`src/rtl/lsu_pkg.sv`:
```
// Shared definitions for the MEM-stage load/store unit.
//   F3_*           : funct3 width/sign codes understood by the LSU
//   lsu_state_e    : transaction FSM states
//   lsu_cnt_width  : width of the bus-timeout counter for a given timeout
package lsu_pkg;

  localparam logic [2:0] F3_B  = 3'b000;
  localparam logic [2:0] F3_H  = 3'b001;
  localparam logic [2:0] F3_W  = 3'b010;
  localparam logic [2:0] F3_BU = 3'b100;
  localparam logic [2:0] F3_HU = 3'b101;

  typedef enum logic [1:0] {
    IDLE,
    BUSY,
    DONE
  } lsu_state_e;

  // Wide enough to hold 0..timeout.
  function automatic int unsigned lsu_cnt_width(input int unsigned timeout);
    return $clog2(timeout + 1);
  endfunction

endpackage

```
`src/rtl/mem_lsu_if.sv`:
```
// Data-memory bus between the LSU (master) and the memory (slave).
// Single outstanding request: bus_req/bus_we/bus_addr/bus_be/bus_wdata are held
// stable until the cycle bus_ready is seen; bus_rdata is valid with bus_ready.
interface mem_lsu_if;

  logic        bus_req;
  logic        bus_we;
  logic [31:0] bus_addr;
  logic [3:0]  bus_be;
  logic [31:0] bus_wdata;
  logic        bus_ready;
  logic [31:0] bus_rdata;

  modport master (
    output bus_req,
    output bus_we,
    output bus_addr,
    output bus_be,
    output bus_wdata,
    input  bus_ready,
    input  bus_rdata
  );

  modport slave (
    input  bus_req,
    input  bus_we,
    input  bus_addr,
    input  bus_be,
    input  bus_wdata,
    output bus_ready,
    output bus_rdata
  );

endinterface

```
`src/rtl/lsu_align.sv`:
```
// Combinational alignment helper for the LSU.
//   Request side : legality check, byte enables and lane-replicated store data
//                  for the access currently offered by EX/MEM.
//   Load side    : lane extraction and sign/zero extension of a returned word,
//                  using the funct3/offset latched when the request was issued.
module lsu_align
  import lsu_pkg::*;
(
  input  logic        req_rd_i,
  input  logic        req_we_i,
  input  logic [2:0]  req_funct3_i,
  input  logic [1:0]  req_off_i,
  input  logic [31:0] req_wdata_i,
  output logic        req_illegal_o,
  output logic [3:0]  req_be_o,
  output logic [31:0] req_wdata_o,
  input  logic [2:0]  ld_funct3_i,
  input  logic [1:0]  ld_off_i,
  input  logic [31:0] ld_word_i,
  output logic [31:0] ld_data_o
);

  logic [31:0] ld_shifted;

  always_comb begin
    req_illegal_o = 1'b0;
    req_be_o      = 4'b0000;
    req_wdata_o   = req_wdata_i;
    case (req_funct3_i)
      F3_B, F3_BU: begin
        req_be_o    = 4'b0001 << req_off_i;
        req_wdata_o = {4{req_wdata_i[7:0]}};
      end
      F3_H, F3_HU: begin
        req_be_o      = req_off_i[1] ? 4'b1100 : 4'b0011;
        req_wdata_o   = {2{req_wdata_i[15:0]}};
        req_illegal_o = req_off_i[0];
      end
      F3_W: begin
        req_be_o      = 4'b1111;
        req_illegal_o = |req_off_i;
      end
      default: req_illegal_o = 1'b1;
    endcase
    // Unsigned widths only make sense for loads.
    if (req_we_i && (req_funct3_i == F3_BU || req_funct3_i == F3_HU)) begin
      req_illegal_o = 1'b1;
    end
    if (req_rd_i && req_we_i) begin
      req_illegal_o = 1'b1;
    end
  end

  always_comb begin
    ld_shifted = ld_word_i >> {ld_off_i, 3'b000};
    case (ld_funct3_i)
      F3_B:    ld_data_o = {{24{ld_shifted[7]}}, ld_shifted[7:0]};
      F3_BU:   ld_data_o = {24'h000000, ld_shifted[7:0]};
      F3_H:    ld_data_o = {{16{ld_shifted[15]}}, ld_shifted[15:0]};
      F3_HU:   ld_data_o = {16'h0000, ld_shifted[15:0]};
      default: ld_data_o = ld_shifted;
    endcase
  end

endmodule

```
`src/rtl/mem_lsu.sv`:
```
// MEM-stage load/store unit.
// Takes the EX/MEM access, runs one req/ready transaction on the data bus and
// returns aligned, extended load data towards MEM/WB.
//   clk, rst_n         : clock, asynchronous active-low reset
//   mem_*              : access from EX/MEM (valid, load, store, funct3, addr,
//                        store data, flush)
//   lsu_stall          : freeze upstream pipeline registers
//   lsu_done           : one-cycle completion pulse, with lsu_rdata/flags
//   lsu_misalign/err   : illegal/misaligned access, bus timeout
//   bus                : data-memory bus (master side)
// BUS_TIMEOUT must be at least 1.
module mem_lsu
  import lsu_pkg::*;
#(
  parameter int unsigned BUS_TIMEOUT = 255
) (
  input  logic        clk,
  input  logic        rst_n,
  input  logic        mem_valid,
  input  logic        mem_rd,
  input  logic        mem_dram_we,
  input  logic [2:0]  mem_funct3,
  input  logic [31:0] mem_addr,
  input  logic [31:0] mem_wdata,
  input  logic        mem_flush,
  output logic        lsu_stall,
  output logic        lsu_done,
  output logic [31:0] lsu_rdata,
  output logic        lsu_misalign,
  output logic        lsu_err,
  mem_lsu_if.master   bus
);

  localparam int unsigned CntW = lsu_cnt_width(BUS_TIMEOUT);

  lsu_state_e  state_q, state_d;
  logic [CntW-1:0] cnt_q, cnt_d;
  logic        req_q, req_d;
  logic        we_q, we_d;
  logic [31:0] addr_q, addr_d;
  logic [3:0]  be_q, be_d;
  logic [31:0] wdata_q, wdata_d;
  logic [31:0] rdata_q, rdata_d;
  logic        done_q, done_d;
  logic        mis_q, mis_d;
  logic        err_q, err_d;
  logic        kill_q, kill_d;
  logic [2:0]  ld_f3_q, ld_f3_d;
  logic [1:0]  ld_off_q, ld_off_d;

  logic        start;
  logic        suppress;
  logic        req_illegal;
  logic [3:0]  req_be;
  logic [31:0] req_wdata;
  logic [31:0] ld_data;

  assign start = mem_valid & (mem_rd | mem_dram_we) & ~mem_flush;

  lsu_align u_align (
    .req_rd_i      (mem_rd),
    .req_we_i      (mem_dram_we),
    .req_funct3_i  (mem_funct3),
    .req_off_i     (mem_addr[1:0]),
    .req_wdata_i   (mem_wdata),
    .req_illegal_o (req_illegal),
    .req_be_o      (req_be),
    .req_wdata_o   (req_wdata),
    .ld_funct3_i   (ld_f3_q),
    .ld_off_i      (ld_off_q),
    .ld_word_i     (bus.bus_rdata),
    .ld_data_o     (ld_data)
  );

  always_comb begin
    state_d  = state_q;
    cnt_d    = cnt_q;
    req_d    = req_q;
    we_d     = we_q;
    addr_d   = addr_q;
    be_d     = be_q;
    wdata_d  = wdata_q;
    rdata_d  = rdata_q;
    done_d   = 1'b0;
    mis_d    = 1'b0;
    err_d    = 1'b0;
    kill_d   = kill_q;
    ld_f3_d  = ld_f3_q;
    ld_off_d = ld_off_q;
    // A flush seen at any point of BUSY hides the result, but never the bus cycle.
    suppress = kill_q | mem_flush;

    case (state_q)
      IDLE: begin
        if (start) begin
          if (req_illegal) begin
            state_d = DONE;
            done_d  = 1'b1;
            mis_d   = 1'b1;
            rdata_d = '0;
          end else begin
            state_d  = BUSY;
            req_d    = 1'b1;
            we_d     = mem_dram_we;
            addr_d   = {mem_addr[31:2], 2'b00};
            be_d     = req_be;
            wdata_d  = req_wdata;
            cnt_d    = '0;
            kill_d   = 1'b0;
            ld_f3_d  = mem_funct3;
            ld_off_d = mem_addr[1:0];
          end
        end
      end
      BUSY: begin
        cnt_d  = cnt_q + 1'b1;
        kill_d = suppress;
        if (bus.bus_ready) begin
          req_d   = 1'b0;
          state_d = DONE;
          if (!suppress) begin
            done_d = 1'b1;
            if (!we_q) begin
              rdata_d = ld_data;
            end
          end
        end else if (cnt_q == CntW'(BUS_TIMEOUT - 1)) begin
          req_d   = 1'b0;
          state_d = DONE;
          if (!suppress) begin
            done_d  = 1'b1;
            err_d   = 1'b1;
            rdata_d = '0;
          end
        end
      end
      DONE: begin
        // The held instruction is still on mem_* here; it must not restart.
        state_d = IDLE;
      end
      default: state_d = IDLE;
    endcase
  end

  always_ff @(posedge clk or negedge rst_n) begin
    if (!rst_n) begin
      state_q  <= IDLE;
      cnt_q    <= '0;
      req_q    <= 1'b0;
      we_q     <= 1'b0;
      addr_q   <= '0;
      be_q     <= '0;
      wdata_q  <= '0;
      rdata_q  <= '0;
      done_q   <= 1'b0;
      mis_q    <= 1'b0;
      err_q    <= 1'b0;
      kill_q   <= 1'b0;
      ld_f3_q  <= '0;
      ld_off_q <= '0;
    end else begin
      state_q  <= state_d;
      cnt_q    <= cnt_d;
      req_q    <= req_d;
      we_q     <= we_d;
      addr_q   <= addr_d;
      be_q     <= be_d;
      wdata_q  <= wdata_d;
      rdata_q  <= rdata_d;
      done_q   <= done_d;
      mis_q    <= mis_d;
      err_q    <= err_d;
      kill_q   <= kill_d;
      ld_f3_q  <= ld_f3_d;
      ld_off_q <= ld_off_d;
    end
  end

  // The IDLE term lets the stall rise in the same cycle the access appears.
  assign lsu_stall = ((state_q == IDLE) & start) | (state_q == BUSY);

  assign lsu_done      = done_q;
  assign lsu_rdata     = rdata_q;
  assign lsu_misalign  = mis_q;
  assign lsu_err       = err_q;
  assign bus.bus_req   = req_q;
  assign bus.bus_we    = we_q;
  assign bus.bus_addr  = addr_q;
  assign bus.bus_be    = be_q;
  assign bus.bus_wdata = wdata_q;

endmodule

```
`src/flat_wrapper.sv`:
```
// flat-port wrapper written by rule: the top's interface ports become plain ports
module mem_lsu_flat import lsu_pkg::*;
#(
  parameter int unsigned BUS_TIMEOUT = 255
)
  (clk, rst_n, mem_valid, mem_rd, mem_dram_we, mem_funct3, mem_addr, mem_wdata, mem_flush, lsu_stall, lsu_done, lsu_rdata, lsu_misalign, lsu_err, bus_bus_req, bus_bus_we, bus_bus_addr, bus_bus_be, bus_bus_wdata, bus_bus_ready, bus_bus_rdata);
  mem_lsu_if bus_i ();
  input  logic clk;
  input  logic rst_n;
  input  logic mem_valid;
  input  logic mem_rd;
  input  logic mem_dram_we;
  input  logic [2:0] mem_funct3;
  input  logic [31:0] mem_addr;
  input  logic [31:0] mem_wdata;
  input  logic mem_flush;
  output logic lsu_stall;
  output logic lsu_done;
  output logic [31:0] lsu_rdata;
  output logic lsu_misalign;
  output logic lsu_err;
  output wire logic [$bits(bus_i.bus_req)-1:0] bus_bus_req;
  output wire logic [$bits(bus_i.bus_we)-1:0] bus_bus_we;
  output wire logic [$bits(bus_i.bus_addr)-1:0] bus_bus_addr;
  output wire logic [$bits(bus_i.bus_be)-1:0] bus_bus_be;
  output wire logic [$bits(bus_i.bus_wdata)-1:0] bus_bus_wdata;
  input wire logic [$bits(bus_i.bus_ready)-1:0] bus_bus_ready;
  input wire logic [$bits(bus_i.bus_rdata)-1:0] bus_bus_rdata;
  assign bus_bus_req = bus_i.bus_req;
  assign bus_bus_we = bus_i.bus_we;
  assign bus_bus_addr = bus_i.bus_addr;
  assign bus_bus_be = bus_i.bus_be;
  assign bus_bus_wdata = bus_i.bus_wdata;
  assign bus_i.bus_ready = bus_bus_ready;
  assign bus_i.bus_rdata = bus_bus_rdata;
  mem_lsu #(.BUS_TIMEOUT(BUS_TIMEOUT)) u_core (.clk(clk), .rst_n(rst_n), .mem_valid(mem_valid), .mem_rd(mem_rd), .mem_dram_we(mem_dram_we), .mem_funct3(mem_funct3), .mem_addr(mem_addr), .mem_wdata(mem_wdata), .mem_flush(mem_flush), .lsu_stall(lsu_stall), .lsu_done(lsu_done), .lsu_rdata(lsu_rdata), .lsu_misalign(lsu_misalign), .lsu_err(lsu_err), .bus(bus_i));
endmodule
```
`config.mk`:
```
export PLATFORM = ihp-sg13g2
export DESIGN_NAME = mem_lsu_flat
export DESIGN_NICKNAME = d
export VERILOG_FILES = /design/src/rtl/lsu_pkg.sv /design/src/rtl/mem_lsu_if.sv /design/src/rtl/lsu_align.sv /design/src/rtl/mem_lsu.sv /design/src/flat_wrapper.sv
export SDC_FILE = /design/constraint.sdc
export NUM_CORES = 1
export LEC_CHECK = 0
export BUFFER_PORTS_ARGS = -buffer_cell sg13g2_buf_2
export CAP_MARGIN = 30
export CORE_ASPECT_RATIO = 1.25
export CORE_MARGIN = 30
export CORE_UTILIZATION = 56
export DETAILED_ROUTE_END_ITERATION = 10
export GPL_ROUTABILITY_DRIVEN = 0
export PLACE_DENSITY_LB_ADDON = 0.3
export RECOVER_POWER = 25
export SETUP_SLACK_MARGIN = 0.2
export SLEW_MARGIN = 20
export SYNTH_ARGS = -nofsm -noshare
export SYNTH_HDL_FRONTEND = slang
export SYNTH_SLANG_ARGS = --single-unit
```
`constraint.sdc`:
```
create_clock -name clk -period 1.9 [get_ports clk]
set_input_delay 0.095 -clock clk [delete_from_list [all_inputs] [get_ports clk]]
set_output_delay 0.095 -clock clk [all_outputs]
set_load 0.02 [all_outputs]
```
==> Word level (Yosys, flattened, before mapping) <==
Index checks and enable logic that the tools add are counted.
{ "word_totals": {"latchBits": 0, "ff_bits": 119, "in_bits": 106, "ramBits": 0, "n_memories": 0, "romBits": 0} }
{ "classes": {"eq_ne": 15, "mux": 40, "bitwise_logic": 8, "n_reduce_logical": 15, "addsub": 1, "div": 0, "shift": 2, "mul": 0, "order_cmp": 0} }
{ "op_table": {"columns": ["cell", "n"], "rows": [
  ["32-bit two-way mux", 7],
  ["32-bit case mux with 2 select lines", 2],
  ["32-bit case mux with 4 select lines", 1],
  ["32-bit by 5-bit >> shifter with 32-bit output", 1],
  ["1-bit two-way mux", 16],
  ["8-bit two-way mux", 2],
  ["8-bit case mux with 2 select lines", 1],
  ["3-bit == test, second input constant", 4],
  ["4-bit case mux with 3 select lines", 1],
  ["8-bit by 1-bit adder with 8-bit output, second input constant", 1],
  ["8-bit == test, second input constant", 1],
  ["2-bit two-way mux", 4],
  ["3-bit by 1-bit == test with 1-bit output, second input constant", 2],
  ["3-bit logical NOT", 2],
  ["1-bit case mux with 2 select lines", 3],
  ["3-bit AND reduction", 2],
  ["6-bit AND reduction", 1],
  ["2-bit OR reduction", 3],
  ["4-bit two-way mux", 1],
  ["2-bit by 1-bit != test with 1-bit output, second input constant", 2],
  ["2-bit != test, second input constant", 2],
  ["2-bit case mux with 2 select lines", 1],
  ["4-bit AND reduction", 1],
  ["1-bit by 2-bit << shifter with 4-bit output, first input constant", 1],
  ["13 further kinds", 19]
]} }

==> Depth between registers and ports, before layout <==
Gate-level depths: netlist of the first run.
{ "logic_depth": {"depth_word": 8, "depth_mapped": 10, "ltp_nobuf": 5} }

==> Cells and area by module <==
A second synthesis of the first run with hierarchy kept.
{ "unflattened": {"cells_unflattened": 557, "hier_area_um2": 10957.1} }
{ "by_module_without_submodules": {"columns": ["mod", "instances", "cells_per_inst", "area_per_inst_um2"], "rows": [
  ["mem_lsu", 1, 350, 8761.7],
  ["lsu_align", 1, 207, 2195.4]
]} }

==> Worst setup path after synthesis of the first run <==
OpenSTA, ideal clock, no wires.
{ "synth_timing": {"kind": "reg2reg", "from": "reg u_core.cnt_q[5]", "to": "reg u_core.rdata_q[10], in the netlist u_core.lsu_rdata[10]", "setup_ps": 119, "slack_ps": 678, "synth_period_minus_slack_ps": 1222, "path_stages_with_launch": 8, "n_path_buf": 2, "t_arrival_ps": 1103, "path_cell_list": "dfrbpq_1 nand4_1 or4_1 a221oi_1 o21ai_1 buf_4 buf_8 mux2_1"} }
{ "synth_between": {"elab_chain_cells": 3} }
{ "synth_rtl": {"columns": ["item", "line", "source"], "rows": [
  ["from (decl)", "mem_lsu.sv:37", "logic [CntW-1:0] cnt_q, cnt_d;"],
  ["from (signal assigned)", "mem_lsu.sv:163", "cnt_q <= cnt_d;"],
  ["8-bit == test", "mem_lsu.sv:127", "end else if (cnt_q == CntW'(BUS_TIMEOUT - 1)) begin"],
  ["3-bit by 2-bit != test with 1-bit output (no line)", null, null],
  ["6-bit AND reduction (no line)", null, null],
  ["to (signal assigned)", "mem_lsu.sv:169", "rdata_q <= rdata_d;"],
  ["to (decl)", "mem_lsu.sv:43", "logic [31:0] rdata_q, rdata_d;"]
]} }
Every way passes these cells.
A chain may end at the register's enable or synchronous reset.

==> Worst setup path after layout of the first run <==
{ "layout_timing": {"from": "reg u_core.ld_off_q[1]", "to": "reg u_core.rdata_q[28], in the netlist u_core.lsu_rdata[28]"} }
{ "layout_between": {"elab_chain_cells": 6} }
{ "layout_rtl": {"columns": ["item", "line", "source"], "rows": [
  ["from (decl)", "mem_lsu.sv:49", "logic [1:0] ld_off_q, ld_off_d;"],
  ["from (signal assigned)", "mem_lsu.sv:175", "ld_off_q <= ld_off_d;"],
  ["32-bit by 5-bit >> shifter with 32-bit output", "lsu_align.sv:55", "ld_shifted = ld_word_i >> {ld_off_i, 3'b000};"],
  ["32-bit case mux with 4 select lines", "lsu_align.sv:56", "case (ld_funct3_i)"],
  ["32-bit two-way mux", "mem_lsu.sv:123", "if (!we_q) begin"],
  ["32-bit two-way mux", "mem_lsu.sv:121", "if (!suppress) begin"],
  ["32-bit two-way mux", "mem_lsu.sv:118", "if (bus.bus_ready) begin"],
  ["32-bit case mux with 2 select lines", "mem_lsu.sv:93", "case (state_q)"]
]} }
Every way passes these cells. The select of a mux whose other input is x is not followed.

==> results.py, run 1 <==
metrics = {
    "pwr": {
        "p_leak_nw": 371,
        "irDropWorstVdd_v": 0.00939,
        "sw_frac_of_total": 0.235,
        "p_clk_frac": 0.357,
        "seqPwrFrac": 0.454,
        "p_per_area_mw_per_mm2": 649,
        "switching_power_mw": 2.31,
        "p_comb_frac": 0.189,
        "p_int_mw": 7.54,
    },
    "cells_and_area": {
        "fin_nets": 1005,
        "n_antenna_cell": 0,
        "layout-drive-gt1-share": 0.231,
        "fillers": 624,
        "utilization": 0.817,
        "syn_to_final_growth_pct": 42.0,
    },
    "yosys": {
        "synthDominantCellAreaShare": 0.545,
        "synth.area.top_cells": "dfrbpq_1, mux2_1, a21oi_1, nand2_1, o21ai_1",
        "synth.largest_area_cell": "dfrbpq_1",
        "ys_warn_count": 1,
        "synth-seq-cells": 119,
        "ys_types": 29,
        "synth_cells": 552,
        "syn_avg_cell_area_um2": 19.4,
        "syn_area_mm2": 0.0107,
        "ys_seq_area_frac": 0.545,
    },
    "worst_setup_path": {
        "cp_slowest_cell": "a221oi_1",
        "path_class": "reg -> reg",
        "cp.arrival_ns": 1.81,
        "cp-end-kind": "flip-flop",
        "cp_data_required_time_ns": 2.15,
        "startpoint_type": "flip-flop",
        "worstPathCellList": "mux2_1 > and2_1 > a221oi_1 > buf_1 > a21oi_1 > a21o_1",
        "cp_max_fo": 8,
        "critPathMaxStageDelay_ns": 0.40,
    },
    "floorplanning": {
        "dieArea_mm2": 0.0394,
        "num_tap_cells": 0,
        "die_w_um": 184,
        "coreArea_mm2": 0.0186,
        "initial_core_util": 0.575,
        "num_rows": 40,
        "io_pins": 212,
        "die_h_um": 214,
    },
    "detailed_routing": {
        "drt.antenna.violating_nets": 0,
        "drt_wl_total_mm": 31.8,
        "drc": 0,
        "drt_pre_antenna_iters": 5,
        "wl_per_cell_um": 35.1,
        "via_per_inst": 6.44,
        "first_iter_violations": 448,
        "vias": 5837,
    },
    "sta": {
        "setup_viol_count_final": 0,
        "drv_fanout": 1,
        "skew_ns": 0.0110,
        "min_period_ns": 1.57,
        "finalCritPeriodShare": 0.824,
        "finalMaxSlewViolations": 0,
        "grt_setup_unrepaired": "no",
        "worst_pin_slew_ns": 0.452,
        "fin_setup_tns_ns": 0,
        "slew_headroom": 0.820,
        "timing.fmax_mhz": 639,
        "hold_viol_final": 0,
    },
    "placed_design": {
        "dp_hpwl_mm": 22.2,
        "port_buffers": 209,
    },
    "cts": {
        "cts.sinks": 119,
        "cts_max_path_buffers": 3,
        "cts_tree": "done",
        "cts_resized": 0,
        "clkTransAtPathRegs_ns": 0.02,
        "clk_root_buffer_cell": "buf_8",
        "clkLatencyLatePin_ns": 0.37,
        "cts_buffers": 49,
        "htreeDepth": 5,
    },
    "global_route": {
        "grt_overflow_total": 0,
        "grt_max_degree": 17,
        "grt_pass1_wl_mm": 45.3,
        "grt_usage": 0.105,
        "antenna_found_initial": 0,
        "grt_pass1_vias": 5745,
    },
    "outcome": {
        "status": "finished with violations",
        "violations": "max-fanout violations",
    },
    "run": {
        "maxCapViolations": 0,
    },
    "hold_path": {
        "hold_class": "in -> reg",
    },
}
==> cell families (layout without fill, tap and decap cells) <==
family,count (synthesis),in the layout,synth area share
xor+xnor,1,1,0.00136
simple gates,158,158,0.123
flops,119,119,0.545
compound gates,114,114,0.111
other cells,1,2,0.000679
mux,103,103,0.175
buf+inv,56,409,0.0443
==> flip-flops by register name, indices dropped and copies added, names as in the netlist <==
signal,cells
u_core.ld_f3_q,3
u_core.bus.bus_be,4
u_core.lsu_err,1
u_core.lsu_misalign,1
u_core.kill_q,1
u_core.lsu_done,1
u_core.cnt_q,8
u_core.state_q,2
u_core.bus.bus_we,1
u_core.ld_off_q,2
u_core.bus.bus_wdata,32
u_core.bus.bus_addr,30
u_core.bus.bus_req,1
u_core.lsu_rdata,32
==> cell usage in the layout (no fill, tap or decap), types with 2 or more instances in the layout <==
cell type	synthesis	final
nand2_1	54	54
buf_16	0	16
a22oi_1	3	3
nand4_1	2	2
nor3_1	13	13
nor2b_1	17	17
a21o_1	19	19
dlygate4sd3_1	0	64
nor4_1	3	3
o21ai_1	27	27
and4_1	2	2
or2_1	5	5
buf_8	2	33
nand2b_1	12	12
and2_1	9	9
inv_1	10	19
mux2_1	103	103
nand3_1	4	4
buf_1	24	118
a221oi_1	14	14
buf_2	17	158
a21oi_1	51	51
dfrbpq_1	119	119
nor2_1	33	33
tielo	1	2
==> timing repair <==
| action | 4_1_cts | 5_1_grt |
|---|---|---|
| endpoints found under the setup margin | 0 | 29 |
| endpoints found under the hold margin | 65 | 0 |
| hold buffers | 64 | 0 |
| setup buffers | 0 | 2 |
==> per-stage QoR <==
step           power [mW]  std cells  hold WS [ns]  area (um^2)  setup slack [ns]
6_report             9.85        906        0.0231        15200             0.334
3_3_place_gp         6.20        782         0.271        12700             0.332
4_1_cts              9.86        904       0.00534        15300             0.205
5_1_grt              10.2        906        0.0150        15200             0.217
2_1_floorplan        5.48        553         0.192        10700             0.678
3_5_place_dp         6.26        782         0.278        12700             0.261
==> final timing paths <==
| path | startpoint | to | slack, ns | depth (start not counted) |
|---|---|---|---|---|
| worst min register to register | u_core.bus.bus_wdata[21] | u_core.bus.bus_wdata[21] | 0.29 | 2 |
| max in group asynchronous | rst_n | u_core.lsu_rdata[0] | 0.69 | 5 |
| worst min-delay path | bus_bus_rdata[29] | u_core.lsu_rdata[29] | 0.02 | 4 |
| min in group asynchronous | rst_n | u_core.bus.bus_addr[20] | 0.44 | 2 |
| worst max-delay path | u_core.ld_off_q[1] | u_core.lsu_rdata[28] | 0.33 | 6 |
| worst max register to register | u_core.ld_off_q[1] | u_core.lsu_rdata[28] | 0.33 | 6 |
==> worst max-delay path: cells and delay by family (launching register included) <==
family | cells | cell delay [ns]
flops | 1 | 0.23
simple gates | 1 | 0.09
buf+inv | 1 | 0.26
mux | 1 | 0.23
compound gates | 3 | 0.65
==> final cells by class <==
cell class | instances | area [um^2] | share of cell area
sequential | 119 | 5830 | 0.384
multi-input combinational | 376 | 4380 | 0.289
timing repair buffer | 341 | 3350 | 0.221
clock buffer | 49 | 1500 | 0.0991
inverter | 10 | 54.4 | 0.00359
clock inverter | 9 | 49.0 | 0.00323
tie | 2 | 14.5 | 0.000956
==> power by group through the flow <==
stage / clock network, mW / logic (mW) / registers (mW)
2_1_floorplan: 0 / 0.785 / 4.70
4_1_cts: 3.51 / 1.88 / 4.46
6_report: 3.52 / 1.86 / 4.47
3_3_place_gp: 0 / 1.75 / 4.45
3_5_place_dp: 0 / 1.79 / 4.47
5_1_grt: 3.65 / 2.00 / 4.52
==> layer usage <==
metal	GRT usage	wire, um
Metal2	0.274	16100
Metal5	0	57
Metal4	0.00273	1770
Metal3	0.158	13800
==> synth_stat cells, drive strengths merged <==
| cell | count |
|---|---|
| dfrbpq | 119 |
| nand3 | 4 |
| nand3b | 1 |
| a21oi | 51 |
| and4 | 2 |
| or2 | 5 |
| or4 | 1 |
| nor2 | 33 |
| xor2 | 1 |
| inv | 10 |
| buf | 46 |
| a221oi | 14 |
| nand4 | 2 |
| a22oi | 3 |
| nor2b | 18 |
| a21o | 19 |
| nand2 | 54 |
| tielo | 1 |
| nor3 | 13 |
| and3 | 1 |
| nor4 | 3 |
| and2 | 9 |
| nand2b | 12 |
| o21ai | 27 |
| mux2 | 103 |
Power figures use the tool's default switching activity.
==> inputs of run 2 (changes only) <==
--- a/config.mk
+++ b/config.mk
@@ -9,7 +9,7 @@
 export CAP_MARGIN = 30
 export CORE_ASPECT_RATIO = 1.25
 export CORE_MARGIN = 30
-export CORE_UTILIZATION = 56
+export CORE_UTILIZATION = 47
 export DETAILED_ROUTE_END_ITERATION = 10
 export GPL_ROUTABILITY_DRIVEN = 0
 export PLACE_DENSITY_LB_ADDON = 0.3
==> constraint.sdc (replaced) <==
create_clock -name clk -period 1.4 [get_ports clk]
set_input_delay 0.07 -clock clk [delete_from_list [all_inputs] [get_ports clk]]
set_output_delay 0.07 -clock clk [all_outputs]
set_load 0.02 [all_outputs]
==> run 2 against run 1 <==
  * The flow still finishes with violations (max-fanout violations)
  * Wire length rose by 1.2%
  * Highest routed layer unchanged
  * Combinational power rose by 47%
  * First-iteration DRC count fell by 20%
  * Global-route usage fell by 1.3 points
  * Clock skew fell by 0.0027 ns
  * Worst setup slack got worse by 0.26 ns
  * Non-clock buffer count rose by 55
  * Register-to-register slack got worse by 0.26 ns
  * Via count fell by 0.29%
  * Final cell count rose by 6.1%
==> results.py, run 2 (synthesis results as in run 1) <==
metrics = {
    "sta": {
        "fin_setup_tns_ns": 0,
        "worst_pin_slew_ns": 0.244,
        "skew_ns": 0.00833,
        "whs_ns": 0.0164,
        "slew_headroom": 0.903,
        "finalCritPeriodShare": 0.948,
        "setup_viol_count_final": 0,
        "min_period_ns": 1.33,
        "hold_viol_final": 0,
        "timing.fmax_mhz": 753,
        "grt_setup_unrepaired": "yes",
        "drv_fanout": 1,
        "finalMaxSlewViolations": 0,
    },
    "pwr": {
        "seqPwrFrac": 0.448,
        "p_int_mw": 10.4,
        "p_leak_nw": 545,
        "irDropWorstVdd_v": 0.00735,
        "p_comb_frac": 0.202,
        "p_clk_frac": 0.350,
        "sw_frac_of_total": 0.232,
        "switching_power_mw": 3.14,
        "p_per_area_mw_per_mm2": 820,
    },
    "cells_and_area": {
        "layout-drive-gt1-share": 0.275,
        "instances_no_fill": 961,
        "syn_to_final_growth_pct": 54.6,
        "utilization": 0.739,
        "fin_nets": 1060,
        "n_antenna_cell": 0,
        "stdcell_area_mm2": 0.0165,
        "fillers": 879,
        "final_common_cell": "buf_2",
        "layout_common_cells": "buf_2, dfrbpq_1, buf_1",
    },
    "worst_setup_path": {
        "path_class": "reg -> reg",
        "cp_data_required_time_ns": 1.65,
        "cp-end-kind": "flip-flop",
        "regToRegStartpoint": "u_core.cnt_q[7]",
        "cp_max_fo": 8,
        "startpoint": "u_core.cnt_q[7]",
        "cp.arrival_ns": 1.58,
        "startpoint_type": "flip-flop",
    },
    "floorplanning": {
        "dieArea_mm2": 0.0446,
        "num_tap_cells": 0,
        "coreArea_mm2": 0.0224,
        "die_w_um": 195,
        "initial_core_util": 0.478,
        "num_rows": 44,
        "die_h_um": 229,
        "io_pins": 212,
    },
    "outcome": {
        "status": "finished with violations",
        "violations": "max-fanout violations",
    },
    "cts": {
        "cts_buffers": 49,
        "cts_max_path_buffers": 3,
        "htreeDepth": 5,
        "clkLatencyLatePin_ns": 0.37,
        "cts.sinks": 119,
        "clkTransAtPathRegs_ns": 0.03,
        "clk_root_buffer_cell": "buf_8",
        "cts_tree": "done",
    },
    "run": {
        "maxCapViolations": 0,
    },
    "detailed_routing": {
        "via_per_inst": 6.06,
        "routed.top_layer": "Metal5",
        "dr_wl_metal4_mm": 1.33,
        "vias": 5820,
        "drc": 0,
        "wl_metal2_mm": 17.5,
        "dr_wl_metal3_mm": 13.3,
        "drt_pre_antenna_iters": 4,
        "wl_per_cell_um": 33.5,
        "drt_wl_total_mm": 32.2,
        "first_iter_violations": 359,
        "drt.antenna.violating_nets": 0,
    },
    "hold_path": {
        "hold_class": "in -> reg",
        "hold_path.startpoint": "mem_wdata[15]",
    },
    "global_route": {
        "grt_pass1_wl_mm": 45.7,
        "grt_usage": 0.0923,
        "grt_overflow_total": 0,
        "antenna_found_initial": 0,
        "grt_max_degree": 17,
        "grt_pass1_vias": 5944,
    },
    "placed_design": {
        "dp.cells": 795,
        "dpl_cell_area_mm2": 0.0129,
        "port_buffers": 209,
        "dp_hpwl_mm": 22.9,
    },
}
==> run 2: area by class of cell <==
| class | instances | area (um^2) | area share |
|---|---|---|---|
| clock inverters | 9 | 49.0 | 0.00296 |
| flip-flops and latches | 119 | 5840 | 0.353 |
| clock buffers | 49 | 1500 | 0.0910 |
| multi-input cells | 376 | 4400 | 0.266 |
| inverters | 10 | 54.4 | 0.00329 |
| tie cells | 2 | 14.5 | 0.000878 |
| repair buffers | 396 | 4670 | 0.282 |
==> run 2: final timing paths <==
path                       cells past startpoint  slack [ns]                       end
min                                            3        0.02  u_core.bus.bus_wdata[15]
max in group asynchronous                      4        0.43  u_core.bus.bus_wdata[23]
max reg2reg                                    7        0.07       u_core.lsu_rdata[5]
max                                            7        0.07       u_core.lsu_rdata[5]
min in group asynchronous                      2        0.39   u_core.bus.bus_addr[13]
min reg2reg                                    2        0.28             u_core.kill_q
==> run 2: worst max-delay path, cell delays in order, from the launching register on <==
cell      delay [ns]
dfrbpq_1        0.18
nand4_1         0.15
or4_1           0.20
a221oi_1        0.21
o21ai_1         0.13
buf_8           0.14
buf_16          0.09
mux2_1          0.13
==> run 2: power by group through the flow <==
stage | registers, mW | logic [mW] | clock network (mW)
final | 6.07 | 2.74 | 4.74
after global routing | 6.14 | 2.93 | 4.94
after CTS | 6.06 | 2.66 | 4.76
after detailed placement | 6.09 | 2.44 | 0
after global placement | 6.06 | 2.39 | 0
after floorplan | 6.38 | 1.07 | 0
==> run 2: routing by layer <==
| metal | GRT usage | vias to the layer above |
|---|---|---|
| Metal4 | 0.00271 | 2 |
| Metal5 | 0 | - |
| Metal2 | 0.244 | 2745 |
| Metal3 | 0.136 | 233 |
| Metal1 | - | 2840 |
==> run 2: through the flow <==
stage | setup WS [ns] | total power, mW
after floorplan | 0.199 | 7.45
after global placement | 0.110 | 8.45
after detailed placement | 0.0255 | 8.53
after CTS | 0.105 | 13.5
after global routing | -0.00927 | 14.0
final | 0.0725 | 13.6
==> run 2: repair_timing <==
item,4_1_cts,5_1_grt
setup buffers,13,12
pin swaps,10,18
hold buffers,83,0
hold endpoints to repair,79,0
endpoints found under the setup margin,90,102
gates cloned,0,0
gates resized for setup,17,53
==> inputs of run 3 (changes only) <==
--- a/config.mk
+++ b/config.mk
@@ -9,12 +9,12 @@
 export CAP_MARGIN = 30
 export CORE_ASPECT_RATIO = 1.25
 export CORE_MARGIN = 30
-export CORE_UTILIZATION = 47
+export CORE_UTILIZATION = 56
 export DETAILED_ROUTE_END_ITERATION = 10
 export GPL_ROUTABILITY_DRIVEN = 0
 export PLACE_DENSITY_LB_ADDON = 0.3
 export RECOVER_POWER = 25
-export SETUP_SLACK_MARGIN = 0.2
+export SETUP_SLACK_MARGIN = 0.5
 export SLEW_MARGIN = 20
 export SYNTH_ARGS = -nofsm -noshare
 export SYNTH_HDL_FRONTEND = slang
==> constraint.sdc (replaced) <==
create_clock -name clk -period 1.7 [get_ports clk]
set_input_delay 0.085 -clock clk [delete_from_list [all_inputs] [get_ports clk]]
set_output_delay 0.085 -clock clk [all_outputs]
set_load 0.02 [all_outputs]
==> run 3 against run 2 <==
  * The run still ends with max-fanout violations unresolved
  * Critical path depth stayed put
  * Power is 18% lower
  * Clock skew hardly changed
  * Cell area is 5.3% lower
  * Combinational power is 21% lower
==> results.py, run 3 (synthesis results as in run 1) <==
metrics = {
    "floorplanning": {
        "dieArea_mm2": 0.0394,
        "die_h_um": 214,
        "die_w_um": 184,
        "initial_core_util": 0.575,
        "io_pins": 212,
        "num_rows": 40,
        "coreArea_mm2": 0.0186,
        "num_tap_cells": 0,
    },
    "detailed_routing": {
        "drt_pre_antenna_iters": 4,
        "wl_per_cell_um": 34.3,
        "drt_wl_total_mm": 31.9,
        "vias": 5847,
        "via_per_inst": 6.29,
        "drc": 0,
        "first_iter_violations": 399,
        "drt.antenna.violating_nets": 0,
    },
    "global_route": {
        "top_usage_layer": "Metal2",
        "antenna_found_initial": 0,
        "grt_usage": 0.105,
        "use_metal4": 0.00148,
        "grt_max_degree": 17,
        "grt_pass1_vias": 5809,
        "metal3_usage": 0.159,
        "grt_overflow_total": 0,
        "use_metal2": 0.274,
        "grt_pass1_wl_mm": 45.9,
    },
    "worst_setup_path": {
        "startpoint": "u_core.cnt_q[7]",
        "cp-end-kind": "flip-flop",
        "path_class": "reg -> reg",
        "regToRegStartpoint": "u_core.cnt_q[7]",
        "cp_slowest_cell": "or4_1",
        "cp_data_required_time_ns": 1.94,
        "critPathMaxStageDelay_ns": 0.20,
        "cp.arrival_ns": 1.51,
        "cp_max_fo": 8,
        "worstPathCellList": "nand4_1 > or4_1 > a221oi_1 > o21ai_1 > buf_4 > buf_8 > mux2_1",
        "startpoint_type": "flip-flop",
    },
    "outcome": {
        "status": "finished with violations",
        "violations": "max-fanout violations",
    },
    "cts": {
        "cts_buffers": 49,
        "cts_max_path_buffers": 3,
        "cts.sinks": 119,
        "clk_root_buffer_cell": "buf_8",
        "clkLatencyLatePin_ns": 0.36,
        "clkTransAtPathRegs_ns": 0.02,
        "htreeDepth": 5,
        "cts_tree": "done",
    },
    "run": {
        "maxCapViolations": 0,
    },
    "sta": {
        "whs_ns": 0.00871,
        "fin_setup_tns_ns": 0,
        "finalMaxSlewViolations": 0,
        "slew_headroom": 0.886,
        "drv_fanout": 1,
        "worst_pin_slew_ns": 0.286,
        "skew_ns": 0.00792,
        "finalCritPeriodShare": 0.750,
        "timing.fmax_mhz": 785,
        "grt_setup_unrepaired": "yes",
        "min_period_ns": 1.27,
        "setup_viol_count_final": 0,
        "hold_viol_final": 0,
    },
    "cells_and_area": {
        "final_common_cell": "buf_2",
        "n_antenna_cell": 0,
        "layout-drive-gt1-share": 0.278,
        "syn_to_final_growth_pct": 46.4,
        "utilization": 0.843,
        "instances_no_fill": 930,
        "fin_nets": 1029,
        "fillers": 623,
        "layout_common_cells": "buf_2, dfrbpq_1, buf_1",
    },
    "pwr": {
        "irDropWorstVdd_v": 0.0117,
        "p_leak_nw": 345,
        "p_per_area_mw_per_mm2": 708,
        "finalPower_mw": 11.1,
    },
    "placed_design": {
        "port_buffers": 209,
        "dp_hpwl_mm": 22.3,
        "dp.cells": 784,
    },
    "hold_path": {
        "hold_class": "in -> reg",
        "hold_path.startpoint": "bus_bus_rdata[24]",
    },
}
-- run 3: cell count changes in the layout (fill, tap and decap cells not counted), sizes merged --
| cell | delta |
|---|---|
| buf | -14 |
| dlygate4sd3 | -16 |
| dlygate4sd2 | -1 |
-- run 3: worst paths after layout --
kind / to / slack (ns) / depth (start not counted)
setup / recovery: u_core.lsu_rdata[10] / 0.43 / 7
hold / removal: u_core.lsu_rdata[24] / 0.009 / 4
setup reg to reg: u_core.lsu_rdata[10] / 0.43 / 7
hold reg to reg: u_core.bus.bus_wdata[30] / 0.28 / 2
max in group asynchronous: u_core.bus.bus_be[2] / 0.49 / 5
min in group asynchronous: u_core.bus.bus_addr[19] / 0.51 / 2
-- run 3: metal layers --
metal / up-vias / share of wire / routed length, um
Metal5: - / 0.00022 / 7
Metal4: 2 / 0.047 / 1510
Metal3: 294 / 0.43 / 13800
Metal2: 2773 / 0.52 / 16500
Metal1: 2778 / - / -
-- run 3: per-stage QoR --
| step | worst slack [ns] | instance area, um^2 |
|---|---|---|
| 2_1_floorplan | 0.499 | 10700 |
| 3_3_place_gp | 0.223 | 12700 |
| 3_5_place_dp | 0.163 | 12700 |
| 4_1_cts | 0.440 | 15600 |
| 5_1_grt | 0.373 | 15700 |
| 6_report | 0.426 | 15700 |
-- run 3: area by class of cell --
class                      instances  area (um^2)  area share
sequential                       119         5840       0.373
multi-input combinational        376         4420       0.282
timing repair buffer             365         3770       0.241
clock buffer                      49         1500      0.0961
inverter                          10         56.2     0.00359
clock inverter                     9         49.0     0.00313
tie                                2         14.5    0.000927
-- run 3: critical path, delay by kind of cell (launching register included) --
family          cells  cell delay, ns
mux                 1            0.14
flops               1            0.18
simple gates        2            0.34
compound gates      2            0.29
buf+inv             2            0.22
-- run 3: where the power goes --
group	switching (mW)	internal, mW
combinational	1.18	0.990
clock	1.12	2.80
sequential	0.294	4.71
total	2.59	8.50
-- run 3: repair_timing --
action | CTS | global route
pin swaps | 13 | 6
endpoints found under the setup margin | 108 | 102
endpoints found under the hold margin | 67 | 0
hold buffers | 66 | 0
resized for setup | 23 | 34
setup buffers | 17 | 5
